The PDK used here is IHP SG13G2 with a modified .lib file: the timing, capacitance and power values were changed, while the .lef, .gds and wire RC files are unchanged. All results below are for the modified .lib, and differ from what the original PDK gives.

[src/rtl/add_sub_serial_if.sv]
// Handshake and data bundle for the chunk-serial adder/subtractor.
// master: issues operations and consumes results; slave: the arithmetic unit.
interface add_sub_serial_if #(
  parameter int WIDTH = 16
);
  logic             in_valid;
  logic             in_ready;
  logic [WIDTH-1:0] a;
  logic [WIDTH-1:0] b;
  logic             sub;
  logic             out_valid;
  logic             out_ready;
  logic [WIDTH-1:0] res;
  logic             cout;
  logic             ovf;
  logic             zero;

  modport master (
    output in_valid, a, b, sub, out_ready,
    input  in_ready, out_valid, res, cout, ovf, zero
  );

  modport slave (
    input  in_valid, a, b, sub, out_ready,
    output in_ready, out_valid, res, cout, ovf, zero
  );
endinterface

[src/rtl/add_sub_serial.sv]
// Chunk-serial two's-complement adder/subtractor.
// Processes CHUNK bits per clock, WIDTH/CHUNK clocks per operation, with a
// valid/ready handshake on both the operand side and the result side.
module add_sub_serial #(
  parameter int WIDTH = 16,
  parameter int CHUNK = 4
) (
  input logic             clk,
  input logic             rst_n,
  add_sub_serial_if.slave bus
);

  localparam int N    = WIDTH / CHUNK;
  localparam int IDXW = (N > 1) ? $clog2(N) : 1;

  if (WIDTH < 2 || CHUNK < 1 || CHUNK > WIDTH || (WIDTH % CHUNK) != 0) begin : g_param_check
    $error("add_sub_serial: need WIDTH >= 2, 1 <= CHUNK <= WIDTH, WIDTH %% CHUNK == 0");
  end

  typedef enum logic [1:0] {
    IDLE,
    RUN,
    DONE
  } state_t;

  state_t           r_state;
  state_t           w_next;
  logic             w_accept;
  logic             w_last;

  logic [WIDTH-1:0] r_a;
  logic [WIDTH-1:0] r_b;
  logic             r_sub;
  logic             r_carry;
  logic [IDXW-1:0]  r_idx;
  logic [WIDTH-1:0] r_res;
  logic             r_cout;
  logic             r_ovf;

  logic [CHUNK-1:0] w_a_chunk;
  logic [CHUNK-1:0] w_b_chunk;
  logic [CHUNK:0]   w_sum;
  logic             w_cin_msb;
  logic [WIDTH-1:0] w_a_rot;

  // State register
  always_ff @(posedge clk) begin
    if (!rst_n) begin
      r_state <= IDLE;
    end else begin
      r_state <= w_next;
    end
  end

  // Next-state and handshake outputs
  always_comb begin
    w_next        = r_state;
    w_accept      = 1'b0;
    bus.in_ready  = 1'b0;
    bus.out_valid = 1'b0;
    case (r_state)
      IDLE: begin
        bus.in_ready = 1'b1;
        if (bus.in_valid) begin
          w_accept = 1'b1;
          w_next   = RUN;
        end
      end
      RUN: begin
        if (w_last) begin
          w_next = DONE;
        end
      end
      DONE: begin
        bus.out_valid = 1'b1;
        if (bus.out_ready) begin
          w_next = IDLE;
        end
      end
      default: w_next = IDLE;
    endcase
  end

  assign w_last = (r_idx == IDXW'(N - 1));

  // Current chunk sum; r_a doubles as the result accumulator: each step shifts
  // the consumed A chunk out of the bottom and the new sum chunk in at the top,
  // so after N steps r_a holds the complete result in order.
  always_comb begin
    w_a_chunk = r_a[CHUNK-1:0];
    w_b_chunk = r_b[CHUNK-1:0] ^ {CHUNK{r_sub}};
    w_sum     = {1'b0, w_a_chunk} + {1'b0, w_b_chunk} + {{CHUNK{1'b0}}, r_carry};
    w_cin_msb = w_a_chunk[CHUNK-1] ^ w_b_chunk[CHUNK-1] ^ w_sum[CHUNK-1];
    w_a_rot   = (r_a >> CHUNK) | (WIDTH'(w_sum[CHUNK-1:0]) << (WIDTH - CHUNK));
  end

  // Operand capture, per-chunk progress and result/flag capture
  always_ff @(posedge clk) begin
    if (!rst_n) begin
      r_a     <= '0;
      r_b     <= '0;
      r_sub   <= 1'b0;
      r_carry <= 1'b0;
      r_idx   <= '0;
      r_res   <= '0;
      r_cout  <= 1'b0;
      r_ovf   <= 1'b0;
    end else if (w_accept) begin
      r_a     <= bus.a;
      r_b     <= bus.b;
      r_sub   <= bus.sub;
      r_carry <= bus.sub;
      r_idx   <= '0;
    end else if (r_state == RUN) begin
      r_a     <= w_a_rot;
      r_b     <= r_b >> CHUNK;
      r_carry <= w_sum[CHUNK];
      r_idx   <= w_last ? '0 : r_idx + 1'b1;
      if (w_last) begin
        r_res  <= w_a_rot;
        r_cout <= w_sum[CHUNK];
        r_ovf  <= w_cin_msb ^ w_sum[CHUNK];
      end
    end
  end

  assign bus.res  = r_res;
  assign bus.cout = r_cout;
  assign bus.ovf  = r_ovf;
  assign bus.zero = (r_res == '0);

endmodule

[src/flat_wrapper.sv]
// flat-port wrapper written by rule: the top's interface ports become plain ports
module add_sub_serial_flat 
#(
  parameter int WIDTH = 16,
  parameter int CHUNK = 4
)
  (clk, rst_n, bus_in_valid, bus_a, bus_b, bus_sub, bus_out_ready, bus_in_ready, bus_out_valid, bus_res, bus_cout, bus_ovf, bus_zero);
  add_sub_serial_if #(.WIDTH(WIDTH)) bus_i ();
  input logic clk;
  input logic rst_n;
  input wire logic [$bits(bus_i.in_valid)-1:0] bus_in_valid;
  input wire logic [$bits(bus_i.a)-1:0] bus_a;
  input wire logic [$bits(bus_i.b)-1:0] bus_b;
  input wire logic [$bits(bus_i.sub)-1:0] bus_sub;
  input wire logic [$bits(bus_i.out_ready)-1:0] bus_out_ready;
  output wire logic [$bits(bus_i.in_ready)-1:0] bus_in_ready;
  output wire logic [$bits(bus_i.out_valid)-1:0] bus_out_valid;
  output wire logic [$bits(bus_i.res)-1:0] bus_res;
  output wire logic [$bits(bus_i.cout)-1:0] bus_cout;
  output wire logic [$bits(bus_i.ovf)-1:0] bus_ovf;
  output wire logic [$bits(bus_i.zero)-1:0] bus_zero;
  assign bus_i.in_valid = bus_in_valid;
  assign bus_i.a = bus_a;
  assign bus_i.b = bus_b;
  assign bus_i.sub = bus_sub;
  assign bus_i.out_ready = bus_out_ready;
  assign bus_in_ready = bus_i.in_ready;
  assign bus_out_valid = bus_i.out_valid;
  assign bus_res = bus_i.res;
  assign bus_cout = bus_i.cout;
  assign bus_ovf = bus_i.ovf;
  assign bus_zero = bus_i.zero;
  add_sub_serial #(.WIDTH(WIDTH), .CHUNK(CHUNK)) u_core (.clk(clk), .rst_n(rst_n), .bus(bus_i));
endmodule
[config.mk]
export PLATFORM = ihp-sg13g2
export DESIGN_NAME = add_sub_serial_flat
export DESIGN_NICKNAME = d
export VERILOG_FILES = /design/src/rtl/add_sub_serial_if.sv /design/src/rtl/add_sub_serial.sv /design/src/flat_wrapper.sv
export SDC_FILE = /design/constraint.sdc
export NUM_CORES = 1
export LEC_CHECK = 0
export BUFFER_PORTS_ARGS = -buffer_cell sg13g2_buf_2
export CAP_MARGIN = 25
export CORE_MARGIN = 24
export CORE_UTILIZATION = 50
export DETAILED_ROUTE_END_ITERATION = 8
export LIB_FILES = /design/modified/sg13g2_stdcell_typ_1p20V_25C.lib
export PLACE_DENSITY = 0.82
export RECOVER_POWER = 100
export SKIP_CTS_REPAIR_TIMING = 1
export SLEW_MARGIN = 40
export SYNTH_ARGS = -nofsm -noshare
export SYNTH_HDL_FRONTEND = slang
export SYNTH_SLANG_ARGS = --single-unit
[constraint.sdc]
create_clock -name clk -period 2.61 [get_ports clk]
set_clock_uncertainty 0.1 [all_clocks]
set_input_delay 0.522 -clock clk [delete_from_list [all_inputs] [get_ports clk]]
set_output_delay 0.522 -clock clk [all_outputs]
set_load 0.05 [all_outputs]
[ihp-sg13g2_excerpts/config.mk]
# Some lines of ihp-sg13g2/config.mk
# A value set with ?= is a default, which the design's own settings replace.
export DONT_USE_CELLS += \
sg13g2_lgcp_1 \
sg13g2_sighold \
sg13g2_slgcp_1 \
sg13g2_dfrbp_2
export MIN_ROUTING_LAYER    ?= Metal2
export MAX_ROUTING_LAYER    ?= Metal5
[ihp-sg13g2_excerpts/tech.lef]
# Some lines of ihp-sg13g2/lef/sg13g2_tech.lef
LAYER Metal2
  TYPE ROUTING ;
  DIRECTION VERTICAL ;
  PITCH 0.48 ;
  WIDTH 0.20 ;
END Metal2
LAYER Metal3
  TYPE ROUTING ;
  DIRECTION HORIZONTAL ;
  PITCH 0.42 ;
  WIDTH 0.20 ;
END Metal3
LAYER Metal4
  TYPE ROUTING ;
  DIRECTION VERTICAL ;
  PITCH 0.48 ;
  WIDTH 0.20 ;
END Metal4
LAYER Metal5
  TYPE ROUTING ;
  DIRECTION HORIZONTAL ;
  PITCH 0.42 ;
  WIDTH 0.20 ;
END Metal5
# Some lines of ihp-sg13g2/lef/sg13g2_stdcell.lef
SITE CoreSite
  CLASS CORE ;
  SIZE 0.48 BY 3.78 ;
END CoreSite
[ihp-sg13g2_excerpts/setRC.tcl]
# Some lines of ihp-sg13g2/setRC.tcl
# Resistance in kohm and capacitance in pF, per um of wire. Final timing uses extracted values instead.
set_layer_rc -layer Metal2 -resistance 2.53519E-03 -capacitance 1.69121E-04
set_layer_rc -layer Metal3 -resistance 1.54329E-03 -capacitance 1.82832E-04
set_layer_rc -layer Metal4 -resistance 6.31424E-04 -capacitance 1.66454E-04
set_layer_rc -layer Metal5 -resistance 6.84051E-04 -capacitance 8.57431E-05
set_wire_rc -signal -resistance 2.07259E-03 -capacitance 1.73072E-04
set_wire_rc -clock -resistance 2.48603E-03 -capacitance 1.44812E-04
[ihp-sg13g2_excerpts/modified/cells.lib]
/* Modified .lib (not the original IHP SG13G2 values) */
/* Excerpt of the modified library that the flow read. It holds, for a selection of cell families,
   the type with the most total area after synthesis (run 1). It also covers part of the worst setup
   path after synthesis (run 1). Some of that path's arcs have their delay table, with only the
   index points near the path's slews and loads. Further tables are examples, with their first few
   index points only. Other cells, attributes and tables are omitted. */
/* /design/modified/sg13g2_stdcell_typ_1p20V_25C.lib (modified) */
library (sg13g2_stdcell_typ_1p20V_25C) {
  delay_model : table_lookup;
  capacitive_load_unit (1,pf);
  leakage_power_unit : "1pW";
  time_unit : "1ns";
  voltage_unit : "1V";
  input_threshold_pct_fall : 50;
  input_threshold_pct_rise : 50;
  nom_voltage : 1.2;
  output_threshold_pct_fall : 50;
  output_threshold_pct_rise : 50;
  slew_lower_threshold_pct_fall : 20;
  slew_lower_threshold_pct_rise : 20;
  slew_upper_threshold_pct_fall : 80;
  slew_upper_threshold_pct_rise : 80;
  power_lut_template (POWER_7x7ds1) {
    variable_1 : input_transition_time;
    variable_2 : total_output_net_capacitance;
  }
  lu_table_template (TIMING_DELAY_7x7ds1) {
    variable_1 : input_net_transition;
    variable_2 : total_output_net_capacitance;
  }
  power_lut_template (passive_POWER_7x1ds1) {
    variable_1 : input_transition_time;
  }
  cell (sg13g2_a21oi_1) {
    area : 9.072;
    cell_leakage_power : 133.938;
    pin (Y) {
      direction : "output";
      function : "!((A1*A2)+B1)";
      max_capacitance : 0.3;
      timing () {
        related_pin : "A1";
        timing_sense : negative_unate;
        timing_type : combinational;
        cell_rise (TIMING_DELAY_7x7ds1) {
          index_1 ("0.0186, 0.0966, 0.174");
          index_2 ("0.001, 0.0234, 0.039");
          values ( \
            "0.0304916, 0.116157, 0.174678", \
            "0.0472211, 0.137255, 0.196052", \
            "0.0563788, 0.154994, 0.214539" \
          );
        }
      }
      internal_power () {
        related_pin : "B1";
        rise_power (POWER_7x7ds1) {
          index_1 ("0.0186, 0.0966");
          index_2 ("0.001, 0.0234, 0.039");
          values ( \
            "0.00205045, 0.00245955, 0.00242181", \
            "0.0019961, 0.00223201, 0.00227592" \
          );
        }
      }
    }
    pin (A1) {
      direction : "input";
      capacitance : 0.00280295;
    }
    pin (A2) {
      direction : "input";
      capacitance : 0.00283603;
    }
    pin (B1) {
      direction : "input";
      capacitance : 0.00267681;
    }
  }
  cell (sg13g2_and2_1) {
    area : 9.072;
    cell_leakage_power : 100.455;
    pin (X) {
      direction : "output";
      function : "(A*B)";
      max_capacitance : 0.3;
    }
    pin (A) {
      direction : "input";
      capacitance : 0.00233916;
    }
    pin (B) {
      direction : "input";
      capacitance : 0.00233323;
    }
  }
  cell (sg13g2_and4_1) {
    area : 14.5152;
    pin (X) {
      direction : "output";
      function : "(A*B*C*D)";
      max_capacitance : 0.3;
      timing () {
        related_pin : "D";
        timing_sense : positive_unate;
        timing_type : combinational;
        cell_rise (TIMING_DELAY_7x7ds1) {
          index_1 ("0.0186, 0.0966, 0.174, 0.3294");
          index_2 ("0.039, 0.0648");
          values ( \
            "0.168866, 0.214467", \
            "0.186636, 0.232326", \
            "0.200221, 0.245936", \
            "0.222314, 0.268119" \
          );
        }
      }
    }
    pin (A) {
      direction : "input";
      capacitance : 0.00218019;
    }
    pin (B) {
      direction : "input";
      capacitance : 0.00229613;
    }
    pin (C) {
      direction : "input";
      capacitance : 0.00229189;
    }
    pin (D) {
      direction : "input";
      capacitance : 0.00229922;
    }
  }
  cell (sg13g2_buf_1) {
    area : 7.2576;
    cell_leakage_power : 124.658;
    pin (X) {
      direction : "output";
      function : "A";
      max_capacitance : 0.3;
      timing () {
        related_pin : "A";
        timing_sense : positive_unate;
        timing_type : combinational;
        cell_rise (TIMING_DELAY_7x7ds1) {
          index_1 ("0.0186, 0.0966");
          index_2 ("0.001, 0.0234");
          values ( \
            "0.0273355, 0.0634233", \
            "0.0456359, 0.0820754" \
          );
        }
      }
    }
    pin (A) {
      direction : "input";
      capacitance : 0.00160701;
    }
  }
  cell (sg13g2_dfrbpq_1) {
    area : 48.9888;
    cell_leakage_power : 408.413;
    pin (Q) {
      direction : "output";
      function : "IQ";
      max_capacitance : 0.3;
      timing () {
        related_pin : "CLK";
        timing_sense : non_unate;
        timing_type : rising_edge;
        cell_fall (TIMING_DELAY_7x7ds1) {
          index_1 ("0.0186, 0.0966, 0.174");
          index_2 ("0.0234, 0.039, 0.0648, 0.108");
          values ( \
            "0.188206, 0.219358, 0.270773, 0.356808", \
            "0.222168, 0.253443, 0.304831, 0.39073", \
            "0.244896, 0.276137, 0.327509, 0.413405" \
          );
        }
      }
    }
    pin (CLK) {
      direction : "input";
      capacitance : 0.00224344;
      internal_power () {
        rise_power (passive_POWER_7x1ds1) {
          index_1 ("0.0186, 0.0966, 0.174");
          values ( \
            "0.0146922, 0.0141785, 0.0142136" \
          );
        }
      }
    }
    pin (D) {
      direction : "input";
      capacitance : 0.00114989;
    }
    pin (RESET_B) {
      direction : "input";
      capacitance : 0.00412019;
    }
    ff (IQ,IQN) {
      clear : "RESET_B'";
      clocked_on : "CLK";
      next_state : "D";
    }
  }
  cell (sg13g2_inv_1) {
    area : 5.4432;
    cell_leakage_power : 81.2741;
    pin (Y) {
      direction : "output";
      function : "!(A)";
      max_capacitance : 0.3;
      timing () {
        related_pin : "A";
        timing_sense : negative_unate;
        timing_type : combinational;
        cell_rise (TIMING_DELAY_7x7ds1) {
          index_1 ("0.0186, 0.0966");
          index_2 ("0.001, 0.0234, 0.039");
          values ( \
            "0.010488, 0.0432974, 0.0653499", \
            "0.020315, 0.0649633, 0.0878944" \
          );
        }
      }
    }
    pin (A) {
      direction : "input";
      capacitance : 0.00197854;
    }
  }
  cell (sg13g2_mux2_1) {
    area : 18.144;
    cell_leakage_power : 251.266;
    pin (X) {
      direction : "output";
      function : "(!S*A0)+(S*A1)";
      max_capacitance : 0.3;
      timing () {
        related_pin : "A0";
        timing_sense : positive_unate;
        timing_type : combinational;
        cell_rise (TIMING_DELAY_7x7ds1) {
          index_1 ("0.0186, 0.0966, 0.174");
          index_2 ("0.001, 0.0234");
          values ( \
            "0.0614324, 0.116346", \
            "0.0890472, 0.144219", \
            "0.107839, 0.163705" \
          );
        }
      }
    }
    pin (A0) {
      direction : "input";
      capacitance : 0.00266933;
    }
    pin (A1) {
      direction : "input";
      capacitance : 0.00276923;
    }
    pin (S) {
      direction : "input";
      capacitance : 0.0048483;
    }
  }
  cell (sg13g2_nand2_1) {
    area : 7.2576;
    cell_leakage_power : 108.869;
    pin (Y) {
      direction : "output";
      function : "!(A*B)";
      max_capacitance : 0.3;
      timing () {
        related_pin : "A";
        timing_sense : negative_unate;
        timing_type : combinational;
        cell_rise (TIMING_DELAY_7x7ds1) {
          index_1 ("0.0186, 0.0966, 0.174");
          index_2 ("0.001, 0.0234, 0.039");
          values ( \
            "0.0143123, 0.054722, 0.0819605", \
            "0.0275345, 0.0815932, 0.109803", \
            "0.034133, 0.102884, 0.134463" \
          );
        }
      }
      internal_power () {
        related_pin : "B";
        rise_power (POWER_7x7ds1) {
          index_1 ("0.0186, 0.0966");
          index_2 ("0.001, 0.0234, 0.039");
          values ( \
            "0.00191815, 0.00206323, 0.00203896", \
            "0.00176814, 0.00192937, 0.00193448" \
          );
        }
      }
    }
    pin (A) {
      direction : "input";
      capacitance : 0.00222217;
    }
    pin (B) {
      direction : "input";
      capacitance : 0.00229315;
    }
  }
  cell (sg13g2_nor2_1) {
    area : 7.2576;
    cell_leakage_power : 69.6557;
    pin (Y) {
      direction : "output";
      function : "!(A+B)";
      max_capacitance : 0.3;
    }
    pin (A) {
      direction : "input";
      capacitance : 0.00243254;
    }
    pin (B) {
      direction : "input";
      capacitance : 0.00233525;
    }
  }
  cell (sg13g2_nor4_1) {
    area : 10.8864;
    pin (Y) {
      direction : "output";
      function : "!(A+B+C+D)";
      max_capacitance : 0.3;
      timing () {
        related_pin : "A";
        timing_sense : negative_unate;
        timing_type : combinational;
        cell_rise (TIMING_DELAY_7x7ds1) {
          index_1 ("0.0186, 0.0966, 0.174");
          index_2 ("0.001, 0.0234, 0.039");
          values ( \
            "0.1066, 0.351994, 0.520692", \
            "0.129868, 0.375979, 0.545105", \
            "0.145371, 0.393743, 0.563204" \
          );
        }
      }
    }
    pin (A) {
      direction : "input";
      capacitance : 0.0023894;
    }
    pin (B) {
      direction : "input";
      capacitance : 0.0024024;
    }
    pin (C) {
      direction : "input";
      capacitance : 0.00237786;
    }
    pin (D) {
      direction : "input";
      capacitance : 0.00226607;
    }
  }
  cell (sg13g2_o21ai_1) {
    area : 9.072;
    cell_leakage_power : 101.312;
    pin (Y) {
      direction : "output";
      function : "!((A1+A2)*B1)";
      max_capacitance : 0.3;
      timing () {
        related_pin : "A1";
        timing_sense : negative_unate;
        timing_type : combinational;
        cell_rise (TIMING_DELAY_7x7ds1) {
          index_1 ("0.0186, 0.0966");
          index_2 ("0.001, 0.0234");
          values ( \
            "0.035426, 0.118522", \
            "0.0505346, 0.135697" \
          );
        }
      }
    }
    pin (A1) {
      direction : "input";
      capacitance : 0.00252866;
    }
    pin (A2) {
      direction : "input";
      capacitance : 0.00250545;
    }
    pin (B1) {
      direction : "input";
      capacitance : 0.00240722;
    }
  }
  cell (sg13g2_or4_1) {
    area : 14.5152;
    cell_leakage_power : 76.9476;
    pin (X) {
      direction : "output";
      function : "(A+B+C+D)";
      max_capacitance : 0.3;
      timing () {
        related_pin : "A";
        timing_sense : positive_unate;
        timing_type : combinational;
        cell_rise (TIMING_DELAY_7x7ds1) {
          index_1 ("0.0186, 0.0966");
          index_2 ("0.001, 0.0234, 0.039");
          values ( \
            "0.059444, 0.120728, 0.159611", \
            "0.0973544, 0.158504, 0.1974" \
          );
        }
      }
    }
    pin (A) {
      direction : "input";
      capacitance : 0.00235494;
    }
    pin (B) {
      direction : "input";
      capacitance : 0.00227241;
    }
    pin (C) {
      direction : "input";
      capacitance : 0.00224259;
    }
    pin (D) {
      direction : "input";
      capacitance : 0.00216788;
    }
  }
  cell (sg13g2_tiehi) {
    area : 7.2576;
    cell_leakage_power : 63.8727;
    pin (L_HI) {
      direction : "output";
      function : "1";
    }
  }
  cell (sg13g2_xnor2_1) {
    area : 14.5152;
    cell_leakage_power : 210.348;
    pin (Y) {
      direction : "output";
      function : "!(A^B)";
      max_capacitance : 0.3;
      timing () {
        related_pin : "A";
        timing_sense : non_unate;
        timing_type : combinational;
        cell_rise (TIMING_DELAY_7x7ds1) {
          index_1 ("0.0186, 0.0966, 0.174");
          index_2 ("0.001, 0.0234, 0.039");
          values ( \
            "0.0326377, 0.111849, 0.165808", \
            "0.0491627, 0.13115, 0.185327", \
            "0.0594283, 0.14782, 0.202466" \
          );
        }
      }
    }
    pin (A) {
      direction : "input";
      capacitance : 0.00416012;
    }
    pin (B) {
      direction : "input";
      capacitance : 0.00376535;
    }
  }
}
The following results are with the modified .lib, not the original.
---- Cells and area after synthesis (run 1), for the excerpt's cell types ----
instances and area
  library cell      number  area (sq um)
  dfrbpq_1          56      2743.4
  a21oi_1           51      462.7
  nand2_1           63      457.2
  buf_1             21      152.4
  o21ai_1           15      136.1
  xnor2_1           8       116.1
  and2_1            8       72.6
  nor2_1            8       58.1
  nor4_1            4       43.5
  and4_1            2       29.0
  or4_1             2       29.0
  inv_1             5       27.2
  mux2_1            1       18.1
  tiehi             1       7.3
  other types (20)  72      835.4
  total             317     5188.1

---- Cell delays on the worst setup path before layout (run 1) ----
OpenSTA, ideal clock, no wires.
launch
  kind .................................... reg-to-output
  clock arrival at the launching flip-flop .. 0.0000 ns
arc by arc
  library cell  timing arc  transitions  input slew (ns)  load capacitance (pF)  cell delay (ns)
  dfrbpq_1      CLK->Q      rise->fall   0.0000           0.0546                 0.2423
  nor4_1        A->Y        fall->rise   0.1544           0.0024                 0.1564
  and4_1        D->X        rise->rise   0.1103           0.0500                 0.2085
at the end point
  data arrival time ....................... 0.6072 ns
  required time ........................... 1.9880 ns
  slack ................................... 1.3808 ns

The following results are with the modified .lib, not the original.
==> results of run 1 <==
-- registers in the layout, summed over array words and instances, names as in the netlist, 2 cells and up --
name / flops
u_core.bus.res: 16
u_core.r_a: 16
u_core.r_b: 16
u_core.r_idx: 2
u_core.r_state: 2
-- cell families after synthesis --
| kind of cell | count (synthesis) |
|---|---|
| flops | 56 |
| mux | 1 |
| other cells | 1 |
| xor+xnor | 11 |
| compound gates | 96 |
| simple gates | 121 |
| buf+inv | 31 |
-- cells in the mapped netlist (2+ instances only) --
cell type	n	area [um2]
nor2b_1	6	54.4
a22oi_1	28	304
or4_1	2	29.0
o21ai_1	15	136
and2_1	8	72.6
xor2_1	3	43.5
nand4_1	2	21.8
inv_1	5	27.2
nand3_1	10	90.7
buf_4	2	29.0
nor4_2	2	43.5
nor2_1	8	58.1
nor4_1	4	43.5
a21oi_1	51	463
nand2b_1	6	54.4
buf_1	21	152
dfrbpq_1	56	2740
or2_1	2	18.1
nand2_1	63	457
xnor2_1	8	116
and4_1	2	29.0
-- metal layers --
metal / track usage, % / vias up / part of all wire (%)
Metal5: 0 / - / 0
Metal4: 0.310 / 0 / 3.8
Metal3: 9.33 / 54 / 43
Metal2: 16.5 / 1101 / 53
Metal1: - / 1344 / -
-- power by group through the flow --
| stage | Sequential (mW) | Clock (mW) | Combinational, mW |
|---|---|---|---|
| 2_1_floorplan | 1.63 | 0 | 0.109 |
| 3_3_place_gp | 1.64 | 0 | 0.145 |
| 3_5_place_dp | 1.64 | 0 | 0.150 |
| 4_1_cts | 1.63 | 0.294 | 0.150 |
| 5_1_grt | 1.63 | 0.322 | 0.168 |
| 6_report | 1.63 | 0.286 | 0.149 |
-- tightest hold or removal path, delay by kind of cell (launching register included) --
family           cells  cell delay (ns)
and+or+nand+nor      2             0.05
DFF                  1             0.15
-- final cells by class --
type / instances / area, um2
fill: 566 / 3880
tie: 56 / 406
inverter: 5 / 27.2
clock buffer: 9 / 131
multi-input combinational: 229 / 2120
sequential: 56 / 2740
timing repair buffer: 87 / 693
-- how the worst max path moves through the flow --
stage                             from            end  slack, ns  cells past startpoint
floorplan            u_core.bus.res[2]       bus_zero       1.38                      2
global placement          bus_in_valid  u_core.r_a[3]       1.41                      7
detailed placement        bus_in_valid  u_core.r_a[4]       1.40                      7
CTS                 u_core.bus.res[15]       bus_zero       1.33                      3
global route        u_core.bus.res[15]       bus_zero       1.23                      3
finish              u_core.bus.res[15]       bus_zero       1.32                      3
==> reports/results.txt, run 1 <==
outcome - finished clean
post-DR wirelength/cell - 22.9 um
number of global-route vias before repair - 2497
CP arrival - 0.67 ns
Reg-to-Reg End - u_core.r_a[15]
Routability Congestion - 0.500
Hold Startpoint - u_core.bus.ovf
initial antenna violation count - 0
simple-gate share of the synthesized area - 20.1%
XOR/XNOR share of the synthesized area - 3.08%
core box area - 10000 um2
worst reg2reg startpoint - u_core.r_a[1]
Syn Area/Cell - 16.4 um2
setup TNS - 0 ns
RSZ-0062 raised after global routing - false
most frequent cells in the layout - nand2_1, dfrbpq_1, tiehi, buf_1, a21oi_1
pre-CTS setup slack - 1.40 ns
Pwr Total - 2.07 mW
pin count of the biggest net entering global routing - 9
vias per cell - 5.65
final core occ - 61.2%
Slew Limit Fails - 0
overall routing resource usage - 6.32%
initial detailed-routing violation count - 126
total CTS buffers - 9
setup ws final - 1.32 ns
clk root buf - buf_4
crit share post-route - 49.5%
Pwr Density - 338 nW/um2
placed cells - 433
Internal Power - 1.81 mW
Die H - 150 um
first-pass GRT wire length - 15900 um
H-tree depth - 3
Worst-Skew Late Latency - 0.11 ns
NetSw - 255 uW
most common cell after layout, fill and taps aside - nand2_1
Clk network pwr share - 13.8%
routed length on Metal3 - 4340 um
Tightest Pin Transition - 0.332 ns
grt ovf - 0
total clock sinks - 56
Post-Synthesis Cells - 317
DRC viols - 0
CTS tree - done
Tap Cells - 0
Fin. Hold Viols - 0
leak pwr - 279 nW
post-route insts no fill - 442
most common flop cell mapped by yosys - dfrbpq_1
final setup fails - 0
Cell Area, Placed - 6060 um2
final WL - 10100 um
number of port buffers - 57
max_slew headroom - 86.8%
Seq/Total Area, Yosys - 52.9%
CP required - 1.99 ns
Hold WC Path Type - reg -> reg
sink of the worst hold path - u_core.bus.ovf
reg-to-reg slack, setup - 1.45 ns
WL Metal2 - 5410 um
Worst setup EP type - primary output
post-synthesis compound-gate area fraction - 17.9%
row count - 26
chip width - 150 um
share of cells above drive strength 1 - 9.73%
yosys warns - 1
via count - 2499
nets@finish - 481
slowest CP cell - dfrbpq_1
post-route cell area - 6120 um2
Reg2Reg Depth - 7
die area - 22500 um2
I/O Pins - 58
area delta synth->final - 18.0%
maxcap violations - 0
cell area after synthesis - 5190 um2
DR WL Metal4 - 388 um
Crit Path Category - reg -> out
# diodes - 0
post-detail-place hpwl - 8340 um
Peak VDD IR - 5.32 mV
fmax - 775 MHz
CP peak stage delay - 0.17 ns
delay-heaviest family, CP - simple AND/OR/NAND/NOR gates
count of cell types in the netlist - 34
CTS clk-pin slew, worst paths - 0.02 ns
largest family of logic cells by synthesized area - simple AND/OR/NAND/NOR gates
Synth Register Bits - 56
worst path bufs/invs - 1
Clock Path Buffers - 2
hold slack - 0.126 ns
Initial Utilization - 51.9%
max-fanout violation count - 0
multiplexer area fraction after synthesis - 0.350%
combinational power share - 7.2%
Sw Ratio - 12.3%
fin crit period - 1.29 ns
Critical Path Fanout Max - 3
register share of total power - 79.0%
startpoint types - flop
Final ANT Viol Nets - 0
critical path cell sequence - nor4_1 -> and4_1 -> buf_1
hold depth - 2
drt first pass iters - 4
Power figures use the tool's default switching activity.
==> run 2: changes to the inputs <==
ABC_AREA = 1   (was not set)
PLACE_DENSITY = 0.85   (was 0.82)
clock period = 1.08 ns   (was 2.61 ns; I/O delays follow)
The following results are with the modified .lib, not the original.
==> run 2 against run 1 <==
  * Power rose by 140%
  * Worst setup slack worse by 1.3 ns
  * Sequential power is 140% higher
  * Core utilization grew 1.3 points
  * Global-route usage shrank 0.10 points
  * Critical path depth rose by 1
  * Routed wire length up 2.5%
  * Register-to-register slack got worse by 1.3 ns
  * Sequential share of layout area decreased by 1.8 points
  * Largest power group unchanged
==> reports/results.txt, run 2 <==
outcome - finished clean
share of cells above drive strength 1 - 9.20%
Routability Congestion - 0.492
post-detail-place hpwl - 8560 um
fmax - 978 MHz
Worst-Skew Late Latency - 0.11 ns
CP arrival - 0.71 ns
most frequent cell after synthesis - inv_1
overall routing resource usage - 6.22%
# diodes - 0
most common cell after layout, fill and taps aside - inv_1
Crit Path Category - reg -> out
Tightest Pin Transition - 0.173 ns
maxcap violations - 0
number of port buffers - 57
Clock Path Buffers - 2
yosys warns - 1
Peak VDD IR - 8.52 mV
synth top area cells - dfrbpq_1, nand2_1, inv_1, o21ai_1, a21o_1
RSZ-0062 raised after global routing - false
setup TNS - 0 ns
Pwr Density - 788 nW/um2
fin crit period - 1.02 ns
count of cell types in the netlist - 23
Hold WC Path Type - in -> reg
Syn Area/Cell - 14.1 um2
vias per cell - 5.02
CP required - 0.76 ns
area delta synth->final - 18.4%
initial detailed-routing violation count - 164
CTS tree - done
max_slew headroom - 93.1%
Slew Limit Fails - 0
leading post-synthesis cells by instance count - inv_1, nand2_1, dfrbpq_1
worst path bufs/invs - 2
Synth Register Bits - 56
leak pwr - 282 nW
Initial Utilization - 52.8%
startpoint types - flop
most used cell, CP - or4_1
post-synth top area cell - dfrbpq_1
Fin. Hold Viols - 0
crit share post-route - 94.6%
Final ANT Viol Nets - 0
I/O Pins - 58
clk root buf - buf_4
nets@finish - 550
number of global-route vias before repair - 2611
slowest CP cell - or4_1
H-tree depth - 3
max-fanout violation count - 0
final WL - 10400 um
delay-heaviest family, CP - simple AND/OR/NAND/NOR gates
Post-Synthesis Cells - 383
grt ovf - 0
drt first pass iters - 4
initial antenna violation count - 0
Critical Path Fanout Max - 3
via count - 2567
CTS clk-pin slew, worst paths - 0.02 ns
chip width - 152 um
Seq/Total Area, Yosys - 51.0%
CP peak stage delay - 0.20 ns
first-pass GRT wire length - 16500 um
final setup fails - 0
most common flop cell mapped by yosys - dfrbpq_1
Tap Cells - 0
pin count of the biggest net entering global routing - 9
total CTS buffers - 9
row count - 26
total clock sinks - 56
critical path cell sequence - or4_1 -> or4_1 -> inv_1 -> buf_2
Pwr Total - 5.02 mW
core box area - 10200 um2
cell area after synthesis - 5380 um2
most frequent cells in the layout - inv_1, nand2_1, dfrbpq_1, tiehi, buf_1
die area - 23000 um2
DRC viols - 0
Worst setup EP type - primary output
Die H - 152 um
post-DR wirelength/cell - 20.3 um
Yosys top cell area share - 51.0%
==> run 2: cell count changes in the layout (fill, tap and decap cells not counted), sizes merged, moves of 12 or more <==
cell,before,now
a21o,1,14
nand2,63,87
o21ai,15,43
a22oi,28,16
inv,5,99
a21oi,51,15
==> run 2: layer usage <==
layer   wire length [um]  GRT usage [%]
Metal3              4400           9.25
Metal5                 0              0
Metal4               322         0.0583
Metal2              5670           16.4
==> run 2: area by class of cell <==
cell class / count / area, um2
clock buffers: 9 / 131
multi-input cells: 209 / 1890
tie cells: 56 / 406
flip-flops and latches: 56 / 2740
inverters: 99 / 539
repair buffers: 82 / 662
fillers: 550 / 3820
==> run 2: final timing paths <==
| kind | from | to | slack [ns] | cells past startpoint |
|---|---|---|---|---|
| setup reg to reg | u_core.r_state[0] | u_core.r_b[8] | 0.13 | 11 |
| hold / removal | bus_b[14] | u_core.r_b[14] | 0.12 | 3 |
| hold reg to reg | u_core.r_b[12] | u_core.r_b[12] | 0.13 | 2 |
| setup / recovery | u_core.bus.res[11] | bus_zero | 0.06 | 4 |
==> run 2: report_power, final <==
part	switching, mW	internal [mW]	total [mW]
Sequential	0.0401	3.90	3.94
Clock	0.363	0.327	0.690
Combinational	0.229	0.159	0.387
Total	0.631	4.39	5.02
==> run 2: logic make-up (layout without fill, tap and decap cells) <==
kind of cell | Yosys count | count (layout) | synth area share [%]
and+or+nand+nor | 111 | 111 | 16.4
other | 1 | 56 | 0.135
DFF | 56 | 56 | 51.0
AOI/OAI and AO/OA | 88 | 88 | 16.4
buffers and inverters | 117 | 190 | 13.4
xor gates and xnor gates | 10 | 10 | 2.70
==> run 2: stage by stage <==
step | hold WS [ns] | area [um2] | cells | worst slack, ns | util [%]
2_1_floorplan | 0.119 | 5780 | 438 | 0.0777 | -
3_3_place_gp | 0.127 | 6300 | 502 | 0.191 | 61.8
3_5_place_dp | 0.129 | 6300 | 502 | 0.162 | 61.8
4_1_cts | 0.106 | 6430 | 511 | 0.0456 | 63.1
5_1_grt | 0.106 | 6370 | 511 | 0.0114 | 62.6
6_report | 0.115 | 6370 | 511 | 0.0579 | 62.6
==> run 2: worst reg2reg max path, delay by kind of cell, from the launching register on <==
family,cells,stage delay (ns)
buf+inv,6,0.26
compound gates,1,0.08
simple gates,4,0.25
flops,1,0.15
==> run 3: changes to the inputs <==
CORE_UTILIZATION = 51   (was 50)
PLACE_DENSITY = 0.86   (was 0.85)
The following results are with the modified .lib, not the original.
==> run 3 against run 2 <==
  * Via count grew 0.55%
  * Critical path depth is the same
  * Combinational power is essentially flat
  * First-iteration DRC count shrank 12%
  * Worst hold slack lost 0.0012 ns
  * Critical endpoint unchanged
  * Largest cell class unchanged
  * Cell area shrank 0.17%
  * Sequential power is essentially flat
==> reports/results.txt, run 3 (synthesis gave the netlist of run 2 again) <==
outcome - finished clean
initial detailed-routing violation count - 144
critical path cell sequence - or4_1 -> or4_1 -> inv_1 -> buf_2
share of cells above drive strength 1 - 9.43%
Fin. Hold Viols - 0
Routability Congestion - 0.497
most frequent cells in the layout - inv_1, nand2_1, dfrbpq_1, tiehi
DRC viols - 0
max-fanout violation count - 0
maxcap violations - 0
max_slew headroom - 93.6%
Peak VDD IR - 8.10 mV
final WL - 10500 um
vias per cell - 5.07
number of port buffers - 57
I/O Pins - 58
CTS tree - done
leak pwr - 276 nW
worst reg2reg startpoint - u_core.r_state[1]
H-tree depth - 3
CTS clk-pin slew, worst paths - 0.03 ns
slowest CP cell - or4_1
first-pass GRT wire length - 16400 um
chip width - 151 um
total clock sinks - 56
area delta synth->final - 18.2%
Pwr Total - 5.03 mW
Pwr Density - 790 nW/um2
Crit Path Category - reg -> out
nets@finish - 548
Tightest Pin Transition - 0.161 ns
CP arrival - 0.71 ns
most used cell, CP - or4_1
CP required - 0.76 ns
fin crit period - 1.03 ns
Hold Startpoint - bus_b[13]
Final ANT Viol Nets - 0
row count - 26
post-route insts no fill - 509
Hold WC Path Type - in -> reg
crit share post-route - 95.0%
clk root buf - buf_4
reg-to-reg slack, setup - 0.17 ns
drt first pass iters - 4
pin count of the biggest net entering global routing - 9
number of global-route vias before repair - 2663
fmax - 974 MHz
core box area - 10100 um2
Critical Path Fanout Max - 3
Die H - 151 um
die area - 22700 um2
Worst setup EP type - primary output
overall routing resource usage - 6.59%
worst path bufs/invs - 2
sink of the worst hold path - u_core.r_b[13]
setup TNS - 0 ns
Clock Path Buffers - 2
hold depth - 3
Reg2Reg Depth - 9
via count - 2581
# diodes - 0
most common cell after layout, fill and taps aside - inv_1
Slew Limit Fails - 0
total CTS buffers - 9
Tap Cells - 0
Initial Utilization - 53.3%
final setup fails - 0
Reg-to-Reg End - u_core.r_a[12]
CP peak stage delay - 0.20 ns
initial antenna violation count - 0
Worst-Skew Late Latency - 0.12 ns
RSZ-0062 raised after global routing - false
post-DR wirelength/cell - 20.7 um
post-detail-place hpwl - 8710 um
grt ovf - 0
delay-heaviest family, CP - simple AND/OR/NAND/NOR gates
startpoint types - flop
placed cells - 500
run 3: changes by cell type in the layout (fill, tap and decap cells not counted):
cell     change
buf_1        -2
nand2_2      +1
nand2_1      -1
run 3: layout make-up:
cell class / instances / area (um2)
Inverter: 99 / 539
Timing Repair Buffer: 80 / 648
Sequential cell: 56 / 2740
Fill cell: 555 / 3730
Multi-Input combinational cell: 209 / 1900
Clock buffer: 9 / 131
Tie cell: 56 / 406
run 3: report_power, final:
group | switching, mW | internal (mW) | total, mW
Clock | 0.372 | 0.327 | 0.699
Sequential | 0.0381 | 3.90 | 3.94
Combinational | 0.229 | 0.158 | 0.387
Total | 0.639 | 4.39 | 5.03
run 3: how the worst max path moves through the flow:
stage,start,to,cells past startpoint
after floorplan,u_core.bus.res[15],bus_zero,3
after global placement,u_core.bus.res[15],bus_zero,4
after detailed placement,u_core.bus.res[15],bus_zero,4
after CTS,u_core.bus.res[15],bus_zero,4
after global routing,u_core.bus.res[15],bus_zero,4
final,u_core.bus.res[11],bus_zero,4
run 3: routing by layer:
layer / routed length (um) / global-route usage, % / vias to the layer above / share of wire (%)
Metal1: - / - / 1425 / -
Metal3: 4480 / 9.95 / 70 / 42
Metal4: 409 / 0 / 4 / 3.9
Metal2: 5650 / 17.3 / 1082 / 54
Metal5: 8 / 0 / - / 0.076
run 3: per-stage QoR:
| step | instance area [um2] | util (%) | setup WS, ns | hold WS, ns |
|---|---|---|---|---|
| after global routing | 6360 | 63.0 | 0.0105 | 0.104 |
| final | 6360 | 63.0 | 0.0536 | 0.114 |
| after floorplan | 5780 | - | 0.0777 | 0.119 |
| after detailed placement | 6290 | 62.3 | 0.184 | 0.130 |
| after global placement | 6290 | 62.3 | 0.196 | 0.126 |
| after CTS | 6420 | 63.6 | 0.0525 | 0.109 |
run 3: worst min-delay path, cell delays in order:
cell	delay [ns]
buf_2	0.03
nand2_1	0.02
a21oi_1	0.03
